`config.mk`:
```
export PLATFORM = ihp-sg13g2
export DESIGN_NAME = bin2bcd_seq_flat
export DESIGN_NICKNAME = d
export VERILOG_FILES = /design/src/rtl/bin2bcd_pkg.sv /design/src/rtl/bin2bcd_seq_if.sv /design/src/rtl/bin2bcd_seq_add3.sv /design/src/rtl/bin2bcd_seq.sv /design/src/flat_wrapper.sv
export SDC_FILE = /design/constraint.sdc
export NUM_CORES = 1
export LEC_CHECK = 0
export BUFFER_PORTS_ARGS = -buffer_cell sg13g2_buf_1
export CAP_MARGIN = 20
export CORE_ASPECT_RATIO = 0.6
export CORE_MARGIN = 20
export CORE_UTILIZATION = 30
export DETAILED_ROUTE_END_ITERATION = 8
export GPL_ROUTABILITY_DRIVEN = 0
export PLACE_DENSITY = 0.5
export SYNTH_ARGS = -nofsm -noshare
export SYNTH_HDL_FRONTEND = slang
export SYNTH_SLANG_ARGS = --single-unit
```
`constraint.sdc`:
```
create_clock -name clk_i -period 1.32 [get_ports clk_i]
set_input_delay 0.264 -clock clk_i [delete_from_list [all_inputs] [get_ports clk_i]]
set_output_delay 0.264 -clock clk_i [all_outputs]
set_load 0.05 [all_outputs]
```
`src/rtl/bin2bcd_pkg.sv`:
```
// bin2bcd_pkg: shared types and constants for the sequential binary-to-BCD
// converter.
//   state_e : converter FSM states (IDLE, SHIFT, DONE)
//   BCD_W   : bits per decimal digit
package bin2bcd_pkg;

  localparam int unsigned BCD_W = 4;

  typedef enum logic [1:0] {
    IDLE,
    SHIFT,
    DONE
  } state_e;

endpackage

```
`src/rtl/bin2bcd_seq_if.sv`:
```
// bin2bcd_seq_if: request/result bus of the binary-to-BCD converter.
//   valid_i/ready_o/bin_i : input handshake and binary operand
//   valid_o/ready_i       : result handshake
//   bcd_o/overflow_o      : packed BCD result (nibble 0 = ones), overflow flag
//   sel_i/digit_o         : decimal digit selector and the selected nibble
// Signal names are written from the converter's point of view.
//   slave  : converter side
//   master : producer/consumer side
interface bin2bcd_seq_if
  import bin2bcd_pkg::*;
#(
  parameter int unsigned WIDTH_P  = 8,
  parameter int unsigned DIGITS_P = 3
);
  localparam int unsigned SELW_P = (DIGITS_P > 1) ? $clog2(DIGITS_P) : 1;

  logic                        valid_i;
  logic                        ready_o;
  logic [WIDTH_P-1:0]          bin_i;
  logic                        valid_o;
  logic                        ready_i;
  logic [BCD_W*DIGITS_P-1:0]   bcd_o;
  logic                        overflow_o;
  logic [SELW_P-1:0]           sel_i;
  logic [BCD_W-1:0]            digit_o;

  modport slave (
    input  valid_i, bin_i, ready_i, sel_i,
    output ready_o, valid_o, bcd_o, overflow_o, digit_o
  );

  modport master (
    output valid_i, bin_i, ready_i, sel_i,
    input  ready_o, valid_o, bcd_o, overflow_o, digit_o
  );
endinterface

```
`src/rtl/bin2bcd_seq_add3.sv`:
```
// bcd_add3: double-dabble digit correction, one decimal digit.
//   x_i : current BCD digit
//   y_o : x_i + 3 when x_i >= 5, otherwise x_i
module bcd_add3
  import bin2bcd_pkg::*;
(
  input  logic [BCD_W-1:0] x_i,
  output logic [BCD_W-1:0] y_o
);
  always_comb begin
    y_o = x_i;
    if (x_i >= BCD_W'(5)) y_o = x_i + BCD_W'(3);
  end
endmodule

```
`src/rtl/bin2bcd_seq.sv`:
```
// bin2bcd_seq: iterative binary-to-BCD converter (shift-add-3), one bit per
// clock, valid/ready on both sides.
//   clk_i    : system clock, rising edge
//   reset_ni : asynchronous active-low reset
//   bus      : slave side of bin2bcd_seq_if (operand in, BCD result out,
//              overflow flag, combinational digit selector)
// Result is value mod 10^DIGITS_P; overflow_o flags value >= 10^DIGITS_P.
// bcd_o/overflow_o hold until the next completion.
module bin2bcd_seq
  import bin2bcd_pkg::*;
#(
  parameter int unsigned WIDTH_P  = 8,
  parameter int unsigned DIGITS_P = 3
) (
  input  logic             clk_i,
  input  logic             reset_ni,
  bin2bcd_seq_if.slave     bus
);
  localparam int unsigned SELW_P = (DIGITS_P > 1) ? $clog2(DIGITS_P) : 1;
  localparam int unsigned BCDW   = BCD_W * DIGITS_P;
  localparam int unsigned CNTW   = $clog2(WIDTH_P + 1);

  state_e              state_q;
  logic                ready_q;
  logic                valid_q;
  logic [BCDW-1:0]     bcd_q;
  logic                ovf_q;
  logic [CNTW-1:0]     cnt_q;
  logic [WIDTH_P-1:0]  sh_q;
  logic [BCDW-1:0]     acc_q;
  logic                ovf_acc_q;

  logic [BCDW-1:0]     acc_corr;
  logic [BCDW-1:0]     acc_d;
  logic [WIDTH_P-1:0]  sh_d;
  logic                ovf_acc_d;
  logic                last;
  logic [BCD_W-1:0]    digit;

  for (genvar g = 0; g < DIGITS_P; g++) begin : g_add3
    bcd_add3 u_add3 (
      .x_i (acc_q[g*BCD_W +: BCD_W]),
      .y_o (acc_corr[g*BCD_W +: BCD_W])
    );
  end

  // One double-dabble step: shift {corrected BCD, binary} left by one.
  // The bit leaving the top corrected digit is a carry past 10^DIGITS_P.
  always_comb begin
    acc_d     = {acc_corr[BCDW-2:0], sh_q[WIDTH_P-1]};
    sh_d      = sh_q << 1;
    ovf_acc_d = ovf_acc_q | acc_corr[BCDW-1];
    last      = (cnt_q == CNTW'(WIDTH_P - 1));
  end

  always_ff @(posedge clk_i or negedge reset_ni) begin
    if (!reset_ni) begin
      state_q   <= IDLE;
      ready_q   <= 1'b1;
      valid_q   <= 1'b0;
      bcd_q     <= '0;
      ovf_q     <= 1'b0;
      cnt_q     <= '0;
      sh_q      <= '0;
      acc_q     <= '0;
      ovf_acc_q <= 1'b0;
    end else begin
      case (state_q)
        IDLE: begin
          if (bus.valid_i) begin
            sh_q      <= bus.bin_i;
            acc_q     <= '0;
            ovf_acc_q <= 1'b0;
            cnt_q     <= '0;
            ready_q   <= 1'b0;
            state_q   <= SHIFT;
          end
        end
        SHIFT: begin
          acc_q     <= acc_d;
          sh_q      <= sh_d;
          ovf_acc_q <= ovf_acc_d;
          cnt_q     <= cnt_q + CNTW'(1);
          if (last) begin
            bcd_q   <= acc_d;
            ovf_q   <= ovf_acc_d;
            valid_q <= 1'b1;
            state_q <= DONE;
          end
        end
        DONE: begin
          if (bus.ready_i) begin
            valid_q <= 1'b0;
            ready_q <= 1'b1;
            state_q <= IDLE;
          end
        end
        default: begin
          valid_q <= 1'b0;
          ready_q <= 1'b1;
          state_q <= IDLE;
        end
      endcase
    end
  end

  // Out-of-range selects fall through to zero.
  always_comb begin
    digit = '0;
    for (int unsigned k = 0; k < DIGITS_P; k++) begin
      if (32'(bus.sel_i) == k) digit = bcd_q[k*BCD_W +: BCD_W];
    end
  end

  assign bus.ready_o    = ready_q;
  assign bus.valid_o    = valid_q;
  assign bus.bcd_o      = bcd_q;
  assign bus.overflow_o = ovf_q;
  assign bus.digit_o    = digit;

endmodule

```
`src/flat_wrapper.sv`:
```
// flat-port wrapper written by rule: the top's interface ports become plain ports
module bin2bcd_seq_flat import bin2bcd_pkg::*;
#(
  parameter int unsigned WIDTH_P  = 8,
  parameter int unsigned DIGITS_P = 3
)
  (clk_i, reset_ni, bus_valid_i, bus_bin_i, bus_ready_i, bus_sel_i, bus_ready_o, bus_valid_o, bus_bcd_o, bus_overflow_o, bus_digit_o);
  bin2bcd_seq_if #(.WIDTH_P(WIDTH_P), .DIGITS_P(DIGITS_P)) bus_i ();
  input  logic clk_i;
  input  logic reset_ni;
  input wire logic [$bits(bus_i.valid_i)-1:0] bus_valid_i;
  input wire logic [$bits(bus_i.bin_i)-1:0] bus_bin_i;
  input wire logic [$bits(bus_i.ready_i)-1:0] bus_ready_i;
  input wire logic [$bits(bus_i.sel_i)-1:0] bus_sel_i;
  output wire logic [$bits(bus_i.ready_o)-1:0] bus_ready_o;
  output wire logic [$bits(bus_i.valid_o)-1:0] bus_valid_o;
  output wire logic [$bits(bus_i.bcd_o)-1:0] bus_bcd_o;
  output wire logic [$bits(bus_i.overflow_o)-1:0] bus_overflow_o;
  output wire logic [$bits(bus_i.digit_o)-1:0] bus_digit_o;
  assign bus_i.valid_i = bus_valid_i;
  assign bus_i.bin_i = bus_bin_i;
  assign bus_i.ready_i = bus_ready_i;
  assign bus_i.sel_i = bus_sel_i;
  assign bus_ready_o = bus_i.ready_o;
  assign bus_valid_o = bus_i.valid_o;
  assign bus_bcd_o = bus_i.bcd_o;
  assign bus_overflow_o = bus_i.overflow_o;
  assign bus_digit_o = bus_i.digit_o;
  bin2bcd_seq #(.WIDTH_P(WIDTH_P), .DIGITS_P(DIGITS_P)) u_core (.clk_i(clk_i), .reset_ni(reset_ni), .bus(bus_i));
endmodule
```
`ihp-sg13g2_excerpts/config.mk`:
```
# Some lines of ihp-sg13g2/config.mk
# A value set with ?= is a default, which the design's own settings replace.
export DONT_USE_CELLS += \
sg13g2_lgcp_1 \
sg13g2_sighold \
sg13g2_slgcp_1 \
sg13g2_dfrbp_2
export IO_PLACER_V ?= Metal2
export IO_PLACER_H ?= Metal3
export CORE_MARGIN ?= 17.5
export PLACE_DENSITY ?= 0.65
export MIN_ROUTING_LAYER    ?= Metal2
export MAX_ROUTING_LAYER    ?= Metal5
```
`ihp-sg13g2_excerpts/tech.lef`:
```
# Some lines of ihp-sg13g2/lef/sg13g2_tech.lef
LAYER Metal1
  TYPE ROUTING ;
  DIRECTION HORIZONTAL ;
  PITCH 0.42 ;
  WIDTH 0.16 ;
END Metal1
LAYER Metal2
  TYPE ROUTING ;
  DIRECTION VERTICAL ;
  PITCH 0.48 ;
  WIDTH 0.20 ;
END Metal2
LAYER Metal3
  TYPE ROUTING ;
  DIRECTION HORIZONTAL ;
  PITCH 0.42 ;
  WIDTH 0.20 ;
END Metal3
LAYER Metal4
  TYPE ROUTING ;
  DIRECTION VERTICAL ;
  PITCH 0.48 ;
  WIDTH 0.20 ;
END Metal4
LAYER Metal5
  TYPE ROUTING ;
  DIRECTION HORIZONTAL ;
  PITCH 0.42 ;
  WIDTH 0.20 ;
END Metal5
# Some lines of ihp-sg13g2/lef/sg13g2_stdcell.lef
SITE CoreSite
  CLASS CORE ;
  SIZE 0.48 BY 3.78 ;
END CoreSite
```
`ihp-sg13g2_excerpts/setRC.tcl`:
```
# Some lines of ihp-sg13g2/setRC.tcl
# kohm/um and pF/um, for estimates until the routed wires are extracted.
set_layer_rc -layer Metal2 -resistance 2.53519E-03 -capacitance 1.69121E-04
set_layer_rc -layer Metal3 -resistance 1.54329E-03 -capacitance 1.82832E-04
set_layer_rc -layer Metal4 -resistance 6.31424E-04 -capacitance 1.66454E-04
set_layer_rc -layer Metal5 -resistance 6.84051E-04 -capacitance 8.57431E-05
set_wire_rc -signal -resistance 2.07259E-03 -capacitance 1.73072E-04
set_wire_rc -clock -resistance 2.48603E-03 -capacitance 1.44812E-04
```
`ihp-sg13g2_excerpts/cells.lib`:
```
/* An excerpt, not the whole library; the values are those that the flow read. It holds, for a
   selection of cell families, the type with the most total area after synthesis of run 1. It also
   covers part of the worst setup path after synthesis of run 1. Some of that path's arcs have their
   delay table, in full. Of an arc's conditions, only those that set its delay on the path are kept.
   Other cells, attributes and tables are omitted. */
/* ihp-sg13g2/lib/sg13g2_stdcell_typ_1p20V_25C.lib */
library (sg13g2_stdcell_typ_1p20V_25C) {
  delay_model : table_lookup;
  capacitive_load_unit (1,pf);
  leakage_power_unit : "1pW";
  time_unit : "1ns";
  voltage_unit : "1V";
  nom_temperature : 25;
  nom_voltage : 1.2;
  operating_conditions (sg13g2_stdcell_typ_1p20V_25C) {
    process : 1;
    temperature : 25;
    voltage : 1.2;
  }
  lu_table_template (TIMING_DELAY_7x7ds1) {
    variable_1 : input_net_transition;
    variable_2 : total_output_net_capacitance;
  }
  cell (sg13g2_a21oi_1) {
    area : 9.072;
    cell_leakage_power : 114.477;
    pin (Y) {
      direction : "output";
      function : "!((A1*A2)+B1)";
      timing () {
        related_pin : "B1";
        timing_sense : negative_unate;
        timing_type : combinational;
        when : "(A1 * !A2)";
        cell_fall (TIMING_DELAY_7x7ds1) {
          index_1 ("0.0186, 0.0966, 0.174, 0.3294, 0.6408, 1.263, 2.5074");
          index_2 ("0.001, 0.0234, 0.039, 0.0648, 0.108, 0.18, 0.3");
          values ( \
            "0.0222611, 0.0743531, 0.10908, 0.166455, 0.262454, 0.422416, 0.68893", \
            "0.0440485, 0.120523, 0.158282, 0.216673, 0.31273, 0.47274, 0.739557", \
            "0.0556424, 0.155019, 0.199287, 0.263072, 0.361697, 0.521813, 0.78804", \
            "0.0705636, 0.206756, 0.263456, 0.340963, 0.451861, 0.618426, 0.885465", \
            "0.0902977, 0.282609, 0.35997, 0.462048, 0.600134, 0.793414, 1.07854", \
            "0.11463, 0.387467, 0.498386, 0.638619, 0.826027, 1.07259, 1.41312", \
            "0.142128, 0.521548, 0.682962, 0.887897, 1.14802, 1.48885, 1.93339" \
          );
        }
      }
    }
    pin (A1) {
      direction : "input";
      capacitance : 0.00301392;
      rise_capacitance : 0.00298592;
      fall_capacitance : 0.00304192;
    }
    pin (A2) {
      direction : "input";
      capacitance : 0.00304949;
      rise_capacitance : 0.00309582;
      fall_capacitance : 0.00300316;
    }
    pin (B1) {
      direction : "input";
      capacitance : 0.00287829;
      rise_capacitance : 0.0029488;
      fall_capacitance : 0.00280779;
    }
  }
  cell (sg13g2_dfrbpq_1) {
    area : 48.9888;
    cell_leakage_power : 510.516;
    pin (Q) {
      direction : "output";
      function : "IQ";
      timing () {
        related_pin : "CLK";
        timing_sense : non_unate;
        timing_type : rising_edge;
        cell_rise (TIMING_DELAY_7x7ds1) {
          index_1 ("0.0186, 0.0966, 0.174, 0.3294, 0.6408, 1.263, 2.5074");
          index_2 ("0.001, 0.0234, 0.039, 0.0648, 0.108, 0.18, 0.3");
          values ( \
            "0.156312, 0.221556, 0.264872, 0.336742, 0.456284, 0.655461, 0.98727", \
            "0.193883, 0.259702, 0.303134, 0.374646, 0.494267, 0.693571, 1.02603", \
            "0.219552, 0.28525, 0.328671, 0.400172, 0.519756, 0.718981, 1.05283", \
            "0.258003, 0.323679, 0.367198, 0.438686, 0.558207, 0.75734, 1.0894", \
            "0.313349, 0.378983, 0.422406, 0.494019, 0.613563, 0.812697, 1.14462", \
            "0.389671, 0.455303, 0.498808, 0.570266, 0.689911, 0.889149, 1.22102", \
            "0.492522, 0.55849, 0.601935, 0.673454, 0.793027, 0.992345, 1.32417" \
          );
        }
      }
    }
    pin (CLK) {
      direction : "input";
      capacitance : 0.00276968;
      rise_capacitance : 0.00296935;
      fall_capacitance : 0.00253673;
    }
    pin (D) {
      direction : "input";
      capacitance : 0.00141962;
      rise_capacitance : 0.00140953;
      fall_capacitance : 0.00142972;
    }
    pin (RESET_B) {
      direction : "input";
      capacitance : 0.00508666;
      rise_capacitance : 0.00509659;
      fall_capacitance : 0.00507838;
    }
    ff (IQ,IQN) {
      clear : "RESET_B'";
      clocked_on : "CLK";
      next_state : "D";
    }
  }
  cell (sg13g2_nor2b_1) {
    area : 9.072;
    pin (Y) {
      direction : "output";
      function : "!(A+!B_N)";
      timing () {
        related_pin : "B_N";
        timing_sense : positive_unate;
        timing_type : combinational;
        cell_rise (TIMING_DELAY_7x7ds1) {
          index_1 ("0.0186, 0.0966, 0.174, 0.3294, 0.6408, 1.263, 2.5074");
          index_2 ("0.001, 0.0234, 0.039, 0.0648, 0.108, 0.18, 0.3");
          values ( \
            "0.0718906, 0.203199, 0.292994, 0.441362, 0.689935, 1.10338, 1.79305", \
            "0.105429, 0.236985, 0.327056, 0.475574, 0.724119, 1.13847, 1.82787", \
            "0.126989, 0.258726, 0.348764, 0.49739, 0.746092, 1.15988, 1.85035", \
            "0.15766, 0.290193, 0.380441, 0.529099, 0.777586, 1.19165, 1.88131", \
            "0.199678, 0.335331, 0.425212, 0.574097, 0.822785, 1.23694, 1.92687", \
            "0.257633, 0.399417, 0.489182, 0.638048, 0.887326, 1.3009, 1.99071", \
            "0.33249, 0.488753, 0.578974, 0.728364, 0.977157, 1.39116, 2.08124" \
          );
        }
      }
    }
    pin (A) {
      direction : "input";
      capacitance : 0.00292348;
      rise_capacitance : 0.00299738;
      fall_capacitance : 0.00284958;
    }
    pin (B_N) {
      direction : "input";
      capacitance : 0.00226593;
      rise_capacitance : 0.00229613;
      fall_capacitance : 0.00223574;
    }
  }
  cell (sg13g2_o21ai_1) {
    area : 9.072;
    cell_leakage_power : 126.64;
    pin (Y) {
      direction : "output";
      function : "!((A1+A2)*B1)";
    }
    pin (A1) {
      direction : "input";
      capacitance : 0.00337155;
      rise_capacitance : 0.00346418;
      fall_capacitance : 0.00327892;
    }
    pin (A2) {
      direction : "input";
      capacitance : 0.0033406;
      rise_capacitance : 0.00352754;
      fall_capacitance : 0.00315366;
    }
    pin (B1) {
      direction : "input";
      capacitance : 0.00320963;
      rise_capacitance : 0.00329962;
      fall_capacitance : 0.00311964;
    }
  }
}
```
## Word level (Yosys, flattened, before mapping)

Cells that the tools add are included.

- Logic and storage cells: 58
- Bits of input ports: 14
- Output and inout port bits: 19
- Bits in registers: 42

- Magnitude comparators: 3
- Muxes and demuxes: 23
- Reductions and logical operators: 8
- Bitwise gates (word level): 3
- Add/subtract/negate cells: 4
- Eq/ne operators: 8

Operator list:

| operator | count |
|---|---|
| 4-bit two-way mux | 7 |
| 12-bit one-hot mux with 2 select lines | 1 |
| 8-bit one-hot mux with 2 select lines | 1 |
| 4-bit by 2-bit adder with 4-bit output (second input constant) | 3 |
| 4-bit by 3-bit >= comparator with 1-bit output (second input constant) | 3 |
| 12-bit two-way mux | 1 |
| 3-bit AND reduction | 3 |
| 8-bit two-way mux | 1 |
| 4-bit one-hot mux with 2 select lines | 1 |
| 2-bit two-way mux | 3 |
| 1-bit one-hot mux with 3 select lines | 2 |
| 2-bit one-hot mux with 3 select lines | 1 |
| 4-bit by 1-bit adder with 4-bit output (second input constant) | 1 |
| 2-bit by 1-bit equality test with 1-bit output (second input constant) | 2 |
| 2-bit equality test (second input constant) | 2 |
| 4-bit by 3-bit equality test with 1-bit output (second input constant) | 1 |
| 2-bit zero test | 2 |
| 1-bit two-way mux | 4 |
| 2-bit != test (second input constant) | 2 |
| 2-bit AND reduction | 2 |
| 2-bit by 1-bit != test with 1-bit output (second input constant) | 1 |
| 1-bit NOT | 2 |
| 1-bit one-hot mux with 2 select lines | 1 |
| 2-bit nonzero test | 1 |
| 1-bit OR | 1 |

## Depth between registers and ports, before layout

Gate-level depths: netlist of run 1.

- Word-level depth: 4
- Depth in mapped cells: 6
- Depth with buffers taken out: 4

## Hierarchy

Synthesis of run 1 repeated with hierarchy kept, for this count alone.

- Cells, all modules: 208
- Area, all modules: 3708.0 um^2

Modules (own cells, without submodules):

| module | times used | area each (um^2) | seq. area each (um^2) | cells an instance |
|---|---|---|---|---|
| bin2bcd_seq | 1 | 3278.1 | 2057.5 | 169 |
| bcd_add3 | 3 | 143.3 | 0.0 | 13 |

## Worst setup path after synthesis of run 1

OpenSTA, ideal clock, no wires.

- Kind: reg-to-output
- Start point: reg u_core.bcd_q[1] (netlist: u_core.bus.bcd_o[1])
- End point: out bus_digit_o[1]
- Data arrival time: 916 ps
- Cell stages (with the launch flop): 4
- Slack: 140 ps
- Cell sequence: dfrbpq_1 nor2b_1 a21oi_1 o21ai_1

- Cells in the longest elaborated chain, start to end: 3

RTL lines:

| what | line | RTL |
|---|---|---|
| start: declaration | bin2bcd_seq.sv:26 | `logic [BCDW-1:0] bcd_q;` |
| start signal: assignment | bin2bcd_seq.sv:61 | `bcd_q <= '0;` |
| start signal: assignment | bin2bcd_seq.sv:85 | `bcd_q <= acc_d;` |
| 4-bit two-way mux (3 in a row) | bin2bcd_seq.sv:111 | `if (32'(bus.sel_i) == k) digit = bcd_q[k*BCD_W +: BCD_W];` |
| end: declaration | flat_wrapper.sv:19 | `output wire logic [$bits(bus_i.digit_o)-1:0] bus_digit_o;` |

Every way passes these cells.

## Worst setup path in the final report of run 1

- Start point: in bus_sel_i[1]
- End point: out bus_digit_o[3]

- Cells in the longest elaborated chain, start to end: 4

RTL lines:

| what | line | RTL |
|---|---|---|
| start: declaration | flat_wrapper.sv:14 | `input wire logic [$bits(bus_i.sel_i)-1:0] bus_sel_i;` |
| 2-bit zero test | bin2bcd_seq.sv:111 |  |
| 4-bit two-way mux (2 in a row) | bin2bcd_seq.sv:111 |  |
| 4-bit two-way mux * | bin2bcd_seq.sv:111 |  |

Every way passes the cells marked *; elsewhere a longest branch is shown, timed or not.

## Use of the excerpt's cells after synthesis of run 1

Cells by type:

| cell type | count | total area (um^2) |
|---|---|---|
| dfrbpq_1 | 42 | 2057.5 |
| o21ai_1 | 41 | 372.0 |
| a21oi_1 | 22 | 199.6 |
| nor2b_1 | 7 | 63.5 |
| types not in the excerpt (18) | 125 | 1164.6 |
| total | 237 | 3857.1 |

## Worst setup path after synthesis of run 1, arc by arc

OpenSTA, ideal clock, no wires.

- Kind: reg-to-output
- Clock arrival at the launching flip-flop: 0.0000 ns

Arcs:

| cell type | pins | edges | input slew (ns) | fanout | load capacitance (pF) | arc delay (ns) |
|---|---|---|---|---|---|---|
| dfrbpq_1 | CLK to Q | rise to rise | 0.0000 | 3 | 0.0553 | 0.3012 |
| nor2b_1 | B_N to Y | rise to rise | 0.2310 | 1 | 0.0030 | 0.1497 |
| a21oi_1 | B1 to Y | rise to fall | 0.0570 | 1 | 0.0032 | 0.0391 |
| o21ai_1 | A2 to Y | fall to rise | 0.0752 | 1 | 0.0500 | 0.4255 |

- Data arrival time: 0.9156 ns
- Data required time: 1.0560 ns
- Slack: 0.1404 ns

==> results.md, run 1 <==
* Outcome: complete, no violations
* Total CTS buffers at 9
* Worst hold path stage count at 2
* Synth area leader: dfrbpq_1
* Ratio of cells with drive above 1 in the final layout at 10.07%
* HP Class: flop to flop
* Max stage delay on crit path at 0.23 ns
* RSZ-0062 raised after global routing: no
* CP Launch Type: input pin
* R2R Path Start: u_core.cnt_q[1]
* CTS root buffer: buf_8
* Most used cell, CP: buf_1
* Worst-path clk slew at 0.03 ns
* Reg power frac at 51.5%
* Sw frac at 33.39%
* Cells after Synth at 237
* Worst skew pair latency at 0.17 ns
* Hold buffers post-CTS at 0
* Port Buffer Count at 32
* GRT Total Usage at 4.232%
* Post-Place Setup Slack at 0.1448 ns
* Grt ovf at 0
* Final HPWL DP at 5.487 mm
* WHS Endpoint: u_core.sh_q[5]
* Worst Path Max Fanout at 5
* Sw power at 1795 µW
* Worst-Margin Slew at 0.2308 ns
* Tapcell Cnt at 0
* Fmax at 0.8492 GHz
* Setup crit start: bus_sel_i[1]
* IO Count at 33
* Starting Density at 31.79%
* Pwr Density at 1212 nW/µm²
* Routed WL at 7.054 mm
* Total power at 5375 µW
* CTS HTree Levels at 3
* Nets at 308
* CTS tree: done
* Final Hold Fails at 0
* CP Class: input pin to output pin
* Top cells by area, synth: dfrbpq_1, o21ai_1, a21oi_1
* Core area at 12,130 µm²
* FP Rows at 22
* First-pass GRT wire length at 11.20 mm
* Final core utilization at 36.54%
* Clock buffer depth at 2
* Post-CTS Setup Repair Bufs at 0
* Iter 0 DRT Violations at 91
* Slew headroom at 90.80%
* Mapped cell area at 3857 µm²
* DIE WIDTH at 186.4 µm
* Final Setup Violations at 0
* Total of max-cap violations at 0
* Cell internal pwr at 3580 µW
* Post-synthesis sequential area ratio at 53.34%
* Avg WL per Cell at 23.67 µm
* Final setup margin at 0.1424 ns
* Avg Synthesized Cell Area at 16.28 µm²
* Post-route DRC violation count at 0
* CP Data Required Time at 1.06 ns
* CP max-delay cell: buf_1
* Worst ir drop on vdd at 0.01085 V
* Crit Reg-Reg Endpoint: u_core.bus.overflow_o
* Logic gate share of total power at 32.4%
* DP Area at 4189 µm²
* Final min period at 1.178 ns
* Worst Skew at 0.002426 ns
* Synthesized Nets at 251
* P_leak at 0.4989 µW
* Setup tns final at 0 ns
* Vias in the first global route at 1,866
* YS warnings at 1
* CP endpoint kind: output pin
* Clock share of power at 16.2%
* Final slew viol count at 0
* Distinct cells, synth at 22
* Antenna cells at 0
* Worst path arrival time at 0.91 ns
* Final Cycle Share at 89.21%
* Largest net degree at the start of global routing at 9
* Die height at 127.8 µm
* Drt via density at 5.930
* Sink Count at 42
* Filler instances at 796
* Max-fanout violation count at 0
* Cell Chain, Critical Path: buf_1, nor2b_1, nand2_1, o21ai_1, buf_1
* R2R Setup Slk at 0.17 ns
* Hold path start: u_core.sh_q[5]
* Area Overhead vs Synth at 14.96%
* Synthesis-stage register bit count at 42
* Drt first pass iters at 4
* Antenna violations before repair at 0
* Reg2Reg Depth at 6
* CTS resizes at 0
* Routed Antenna Nets at 0
* Top cell type's share of synthesized area at 53.34%
* Post-route cell area at 4434 µm²
* Die Area at 23,830 µm²
* Via count at 1,767
## synthesized netlist by cell type
library cell  count
a21o_1            4
o21ai_1          41
a22oi_1           7
and2_1            7
buf_2             2
mux2_2            4
mux2_1            1
nand3b_1          1
xnor2_1           3
a21oi_2           8
buf_8             2
a21oi_1          22
nor3_2            1
dfrbpq_1         42
nor2b_1           7
nor2_1           23
buf_1            10
nand3_1           2
nand2_1          23
nand2b_1          4
nor3_1           10
inv_1            13
## how the worst max path moves through the flow
stage / endpoint / cells after the start / slack (ns)
finish: bus_digit_o[3] / 5 / 0.14
floorplan: bus_digit_o[1] / 3 / 0.14
global placement: bus_digit_o[3] / 6 / 0.17
detailed placement: bus_digit_o[3] / 6 / 0.14
global route: u_core.bus.overflow_o / 6 / 0.04
CTS: bus_digit_o[0] / 5 / 0.14
## worst max-delay path, delay by kind of cell
family                 cells  cell delay [ns]
buffers and inverters      2             0.33
AND/OR/NAND/NOR            2             0.27
AO/OA/AOI/OAI              1             0.05
## layout make-up
type | instances | area [µm²] | area share, %
inverters | 13 | 70.76 | 1.596
flip-flops and latches | 42 | 2058 | 46.40
clock buffers | 9 | 212.3 | 4.787
multi-input cells | 168 | 1591 | 35.88
clock inverters | 6 | 32.66 | 0.7365
repair buffers | 60 | 469.9 | 10.60
## through the flow
step,std cells,hold WS [ns]
after floorplan,237,0.2625
after global placement,283,0.2749
after detailed placement,283,0.2778
after CTS,298,0.2855
after global routing,298,0.3085
final,298,0.2838
## cells in the final DEF (no fill, tap or decap), drive strengths merged
cell type and instances:
a21o 4, a21oi 30, a22oi 7, and2 7, buf 69, dfrbpq 42
inv 19, mux2 5, nand2 23, nand2b 4, nand3 2, nand3b 1
nor2 23, nor2b 7, nor3 11, o21ai 41, xnor2 3
## routing by layer
metal   GRT usage [%]  vias up  routed length (µm)
Metal5              0        -                   0
Metal4              0        0                  23
Metal3          8.683        7                4042
Metal2          8.110      797                2987
Metal1              -      963                   -
## kinds of logic (layout without fill, tap and decap cells)
kind of cell	after synthesis	count (layout)	synth area share, %
xor gates and xnor gates	3	3	1.129
buffers and inverters	27	88	5.410
and+or+nand+nor	78	78	16.46
DFF	42	42	53.34
muxes	5	5	2.540
AOI/OAI and AO/OA	82	82	21.11
## power by group through the flow
| stage | registers [µW] | logic, µW | clock network [µW] |
|---|---|---|---|
| 4_1_cts | 2780 | 1780 | 886 |
| 2_1_floorplan | 3010 | 1050 | 0 |
| 3_5_place_dp | 2790 | 1770 | 0 |
| 6_report | 2770 | 1740 | 868 |
| 3_3_place_gp | 2790 | 1770 | 0 |
| 5_1_grt | 2840 | 1950 | 925 |
## sequential cells by signal (all words and copies together), names as in the netlist
name                   cells
u_core.acc_q              12
u_core.bus.bcd_o          12
u_core.bus.overflow_o      1
u_core.bus.ready_o         1
u_core.bus.valid_o         1
u_core.cnt_q               4
u_core.ovf_acc_q           1
u_core.sh_q                8
u_core.state_q             2
No activity file was read; power rests on OpenSTA's default activity.
==> run 2, diff against run 1 <==
--- a/config.mk
+++ b/config.mk
@@ -15,4 +15,5 @@
 export PLACE_DENSITY = 0.5
 export SYNTH_ARGS = -nofsm -noshare
 export SYNTH_HDL_FRONTEND = slang
+export SYNTH_HIERARCHICAL = 1
 export SYNTH_SLANG_ARGS = --single-unit
==> results.md, run 2 <==
* Mapped cell area at 3709 µm² (was 3857 µm²)
* CTS root buffer: buf_8 (unchanged)
* Final setup margin at 0.1188 ns (was 0.1424 ns)
* IO Count at 33 (unchanged)
* Total CTS buffers at 9 (unchanged)
* P_leak at 0.4974 µW (was 0.4989 µW)
* Sink Count at 42 (unchanged)
* Pwr Density at 1229 nW/µm² (was 1212 nW/µm²)
* Hold buffers post-CTS at 0 (unchanged)
* Tapcell Cnt at 0 (unchanged)
* Worst skew pair latency at 0.17 ns (about the same)
* Fmax at 0.8325 GHz (was 0.8492 GHz)
* Clock buffer depth at 2 (unchanged)
* Largest net degree at the start of global routing at 9 (unchanged)
* Grt ovf at 0 (unchanged)
* Final slew viol count at 0 (unchanged)
* Post-CTS Setup Repair Bufs at 0 (unchanged)
* Worst Skew at 0.002269 ns (was 0.002426 ns)
* Nets at 277 (was 308)
* Final HPWL DP at 5.063 mm (was 5.487 mm)
* Global routing's busiest layer: Metal3 (unchanged)
* Die Area at 23,150 µm² (was 23,830 µm²)
* Routed Antenna Nets at 0 (unchanged)
* Placed cell count at 252 (was 283)
* Outcome: complete, no violations (unchanged)
* Final Hold Fails at 0 (unchanged)
* R2R Path Start: u_core/state_q[0] (was u_core.cnt_q[1])
* HP Class: input pin to flop (was flop to flop)
* Post-route DRC violation count at 0 (unchanged)
* Core area at 11,900 µm² (was 12,130 µm²)
* Crit Reg-Reg Endpoint: u_core/bus.bcd_o[8] (was u_core.bus.overflow_o)
* GRT Total Usage at 4.082% (was 4.232%)
* CP Class: input pin to output pin (unchanged)
* Avg Synthesized Cell Area at 17.83 µm² (was 16.28 µm²)
* Iter 0 DRT Violations at 70 (was 91)
* Slew headroom at 86.31% (was 90.80%)
* Top cell type's share of synthesized area at 55.49% (was 53.34%)
* Total of max-cap violations at 0 (unchanged)
* Synthesized Nets at 222 (was 251)
* Hold path start: bus_bin_i[0] (was u_core.sh_q[5])
* Reg2Reg Depth at 4 (was 6)
* DIE WIDTH at 183.5 µm (was 186.4 µm)
* CP Data Required Time at 1.06 ns (about the same)
* Cells after Synth at 208 (was 237)
* Die height at 126.1 µm (was 127.8 µm)
* Primary FF master, synth: dfrbpq_1 (unchanged)
* CP endpoint kind: output pin (unchanged)
* Top cells by area, synth: dfrbpq_1, mux2_1, o21ai_1 (was dfrbpq_1, o21ai_1, a21oi_1)
* Routed WL at 6.476 mm (was 7.054 mm)
* Commonest non-fill, non-tap cells in the layout: buf_1, dfrbpq_1, inv_1 (was buf_1, dfrbpq_1, o21ai_1)
* WHS at 0.2535 ns (was 0.2838 ns)
* Synth area leader: dfrbpq_1 (unchanged)
* Post-Place Setup Slack at 0.1259 ns (was 0.1448 ns)
* Drt first pass iters at 3 (was 4)
* Total power at 5282 µW (was 5375 µW)
* CP Launch Type: input pin (unchanged)
* Leading cell type in the layout, fill and taps excluded: buf_1 (unchanged)
* Worst ir drop on vdd at 0.007242 V (was 0.01085 V)
* Area Overhead vs Synth at 15.90% (was 14.96%)
* CTS HTree Levels at 3 (unchanged)
* Vias in the first global route at 1,713 (was 1,866)
* Worst path arrival time at 0.94 ns (was 0.91 ns)
* WHS Endpoint: u_core/sh_q[0] (was u_core.sh_q[5])
* Commonest cells post-synth: dfrbpq_1, o21ai_1, inv_1 (was dfrbpq_1, o21ai_1, nand2_1, nor2_1, a21oi_1)
* Starting Density at 31.18% (was 31.79%)
* FP Rows at 22 (unchanged)
* Synthesis-stage register bit count at 42 (unchanged)
* Drt via density at 6.022 (was 5.930)
* Metal3 Resource Use GR at 8.180% (was 8.683%)
* Via count at 1,608 (was 1,767)
* Metal2 usage at 8.075% (was 8.110%)
* First-pass GRT wire length at 10.54 mm (was 11.20 mm)
* Setup tns final at 0 ns (unchanged)
* Ratio of cells with drive above 1 in the final layout at 8.614% (was 10.07%)
* Avg WL per Cell at 24.25 µm (was 23.67 µm)
* Top-count cell post-synth: dfrbpq_1 (unchanged)
* Final Cycle Share at 91.00% (was 89.21%)
* Metal4 Track Usage GR at 0% (unchanged)
* Final min period at 1.201 ns (was 1.178 ns)
* Antenna violations before repair at 0 (unchanged)
* Post-Layout Cell Count at 267 (was 298)
* Worst-path clk slew at 0.03 ns (about the same)
* Worst-Margin Slew at 0.3432 ns (was 0.2308 ns)
* Worst Path Max Fanout at 5 (unchanged)
* Final Setup Violations at 0 (unchanged)
* RSZ-0062 raised after global routing: no (unchanged)
* YS warnings at 7 (was 1)
* Antenna cells at 0 (unchanged)
* CTS tree: done (unchanged)
* Max-fanout violation count at 0 (unchanged)
* Post-synthesis sequential area ratio at 55.49% (was 53.34%)
* CTS resizes at 0 (unchanged)
* Port Buffer Count at 32 (unchanged)
* Worst hold path stage count at 3 (was 2)
* R2R Setup Slk at 0.19 ns (was 0.17 ns)
* Distinct cells, synth at 23 (was 22)
[run 2: routing by layer]
metal	share of wire (%)	routed length (µm)	up-vias
Metal1	-	-	856
Metal2	42	2722	746
Metal3	58	3744	6
Metal4	0.15	10	0
Metal5	0	0	-
[run 2: power by group]
group          internal [µW]  switching [µW]
Combinational            691             984
Clock                    514             335
Sequential              2460             296
[run 2: worst max-delay path, stage by stage]
cell	delay, ns
buf_1	0.10
nor2b_1	0.20
nand2_1	0.09
o21ai_1	0.04
buf_1	0.23
[run 2: how the worst max path moves through the flow]
stage	from	end	depth (start not counted)
2_1_floorplan	u_core/bus.bcd_o[0]	bus_digit_o[0]	3
6_report	bus_sel_i[0]	bus_digit_o[3]	5
3_3_place_gp	u_core/state_q[0]	u_core/bus.overflow_o	5
5_1_grt	bus_sel_i[0]	bus_digit_o[0]	5
4_1_cts	bus_sel_i[0]	bus_digit_o[3]	5
3_5_place_dp	bus_sel_i[0]	bus_digit_o[3]	5
[run 2: cell type report]
class	instances	area, µm²
clock buffers	9	212.3
clock inverters	6	32.66
fillers	757	7597
inverters	20	108.9
multi-input cells	137	1450
flip-flops and latches	42	2058
repair buffers	53	437.3
[run 2: per-stage QoR]
| stage | cell area [µm²] | utilization [%] |
|---|---|---|
| 2_1_floorplan | 3709 | - |
| 3_3_place_gp | 4053 | 34.08 |
| 3_5_place_dp | 4053 | 34.08 |
| 4_1_cts | 4298 | 36.13 |
| 5_1_grt | 4298 | 36.13 |
| 6_report | 4298 | 36.13 |
[run 2: logic make-up (layout without fill, tap and decap cells)]
kind of cell              count (synthesis)  count (layout)  share of synthesized area [%]
and+or+nand+nor                          57              57                          13.02
DFF                                      42              42                          55.49
muxes                                    19              19                          9.444
AOI/OAI and AO/OA                        58              58                          15.45
buffers and inverters                    29              88                          5.431
xor gates and xnor gates                  3               3                          1.174
==> run 3, diff against run 2 <==
--- a/config.mk
+++ b/config.mk
@@ -13,6 +13,7 @@
 export DETAILED_ROUTE_END_ITERATION = 8
 export GPL_ROUTABILITY_DRIVEN = 0
 export PLACE_DENSITY = 0.5
+export REMOVE_ABC_BUFFERS = 1
 export SYNTH_ARGS = -nofsm -noshare
 export SYNTH_HDL_FRONTEND = slang
 export SYNTH_HIERARCHICAL = 1
==> constraint.sdc (replaced) <==
create_clock -name clk_i -period 1.32 [get_ports clk_i]
set_input_delay 0.264 -clock clk_i [delete_from_list [all_inputs] [get_ports clk_i]]
set_output_delay 0.264 -clock clk_i [all_outputs]
set_load 0.01 [all_outputs]
==> results.md, run 3 (same netlist as run 2, synthesis figures left out) <==
* Outcome: complete, no violations (unchanged)
* Avg WL per Cell at 25.09 µm (was 24.25 µm)
* Die height at 126.1 µm (unchanged)
* Worst skew pair latency at 0.17 ns (about the same)
* R2R Setup Slk at 0.25 ns (was 0.19 ns)
* DP Area at 4021 µm² (was 4053 µm²)
* Commonest non-fill, non-tap cells in the layout: buf_1, dfrbpq_1, inv_1 (unchanged)
* CP Data Required Time at 1.06 ns (about the same)
* Hold path start: bus_bin_i[0] (unchanged)
* Ratio of cells with drive above 1 in the final layout at 7.116% (was 8.614%)
* Nets at 277 (unchanged)
* CTS root buffer: buf_8 (unchanged)
* Total CTS buffers at 9 (unchanged)
* Iter 0 DRT Violations at 49 (was 70)
* CTS HTree Levels at 3 (unchanged)
* RSZ-0062 raised after global routing: no (unchanged)
* CTS resizes at 0 (unchanged)
* Worst hold path stage count at 3 (unchanged)
* Leading cell type in the layout, fill and taps excluded: buf_1 (unchanged)
* P_leak at 0.4930 µW (was 0.4974 µW)
* Routed WL at 6.699 mm (was 6.476 mm)
* CP Launch Type: input pin (unchanged)
* Post-CTS Setup Repair Bufs at 0 (unchanged)
* Routed Antenna Nets at 0 (unchanged)
* Final min period at 1.127 ns (was 1.201 ns)
* Antenna cells at 0 (unchanged)
* Antenna violations before repair at 0 (unchanged)
* Placed cell count at 252 (unchanged)
* CP endpoint kind: output pin (unchanged)
* Final slew viol count at 0 (unchanged)
* Worst path arrival time at 0.86 ns (was 0.94 ns)
* Pwr Density at 1159 nW/µm² (was 1229 nW/µm²)
* Final Cycle Share at 85.41% (was 91.00%)
* WHS Endpoint: u_core/sh_q[0] (unchanged)
* Largest net degree at the start of global routing at 9 (unchanged)
* DIE WIDTH at 183.5 µm (unchanged)
* Via count at 1,574 (was 1,608)
* IO Count at 33 (unchanged)
* Tapcell Cnt at 0 (unchanged)
* Final Setup Violations at 0 (unchanged)
* First-pass GRT wire length at 10.75 mm (was 10.54 mm)
* Area Overhead vs Synth at 15.02% (was 15.90%)
* Die Area at 23,150 µm² (unchanged)
* GRT Total Usage at 4.163% (was 4.082%)
* Post-route cell area at 4266 µm² (was 4298 µm²)
* Max-fanout violation count at 0 (unchanged)
* Worst ir drop on vdd at 0.007056 V (was 0.007242 V)
* Core area at 11,900 µm² (unchanged)
* Clock buffer depth at 2 (unchanged)
* Starting Density at 31.18% (unchanged)
* Grt ovf at 0 (unchanged)
* R2R Path Start: u_core/state_q[0] (unchanged)
* Post-Layout Cell Count at 267 (unchanged)
* Slew headroom at 90.61% (was 86.31%)
* Final Hold Fails at 0 (unchanged)
* Drt first pass iters at 4 (was 3)
* Fmax at 0.8870 GHz (was 0.8325 GHz)
* Hold buffers post-CTS at 0 (unchanged)
* Worst-path clk slew at 0.03 ns (about the same)
* Final HPWL DP at 5.152 mm (was 5.063 mm)
* Sink Count at 42 (unchanged)
* CTS tree: done (unchanged)
* Setup tns final at 0 ns (unchanged)
* Reg2Reg Depth at 4 (unchanged)
* Worst-Margin Slew at 0.2355 ns (was 0.3432 ns)
* Worst Path Max Fanout at 5 (unchanged)
* FP Rows at 22 (unchanged)
* CP Class: input pin to output pin (unchanged)
* HP Class: input pin to flop (unchanged)
* Vias in the first global route at 1,673 (was 1,713)
* Port Buffer Count at 32 (unchanged)
* Post-route DRC violation count at 0 (unchanged)
* Total of max-cap violations at 0 (unchanged)
* Worst Skew at 0.001444 ns (was 0.002269 ns)
* Crit Reg-Reg Endpoint: u_core/bus.bcd_o[9] (was u_core/bus.bcd_o[8])
* Drt via density at 5.895 (was 6.022)
## run 3: changes by cell type in the layout (fill, tap and decap cells not counted)
cell   before  now
buf_8      11   10
buf_4       2    0
buf_1      46   50
buf_2       3    2
## run 3: worst max path at each step
stage	from	depth (start not counted)	slack (ns)	endpoint
2_1_floorplan	bus_valid_i	3	-0.16	u_core/bus.ready_o
3_3_place_gp	bus_sel_i[0]	5	0.20	bus_digit_o[1]
3_5_place_dp	bus_sel_i[0]	5	0.18	bus_digit_o[3]
4_1_cts	bus_sel_i[0]	5	0.18	bus_digit_o[3]
5_1_grt	bus_sel_i[0]	5	0.09	bus_digit_o[3]
6_report	bus_sel_i[0]	5	0.19	bus_digit_o[1]
## run 3: final cells by class
| type | instances | area [µm²] |
|---|---|---|
| clock inverters | 6 | 32.66 |
| multi-input cells | 137 | 1450 |
| flip-flops and latches | 42 | 2058 |
| inverters | 20 | 108.9 |
| repair buffers | 53 | 404.6 |
| fillers | 784 | 7630 |
| clock buffers | 9 | 212.3 |
## run 3: worst max-delay path, stage by stage
cell and delay (ns):
buf_1 0.11, nor2b_1 0.21, nand2_1 0.10, o21ai_1 0.06, buf_1 0.12
## run 3: layer usage
layer	wire, µm	up-vias	global-route usage [%]
Metal1	-	856	-
Metal2	3373	712	9.563
Metal3	3302	6	7.343
Metal4	24	0	0
Metal5	0	-	0
## run 3: metrics by stage
stage / setup WS [ns] / hold WS, ns / utilization [%] / power (µW)
floorplan: -0.1606 / 0.2610 / - / 3653
global placement: 0.2003 / 0.2723 / 33.80 / 4125
detailed placement: 0.1813 / 0.2750 / 33.80 / 4130
CTS: 0.1802 / 0.2526 / 35.86 / 5009
global route: 0.09456 / 0.2708 / 35.86 / 5246
finish: 0.1926 / 0.2626 / 35.86 / 4946
## run 3: where the power goes
part / internal (µW) / total [µW] / switching (µW)
Sequential: 2460 / 2760 / 302
Combinational: 673 / 1320 / 652
Clock: 514 / 858 / 344
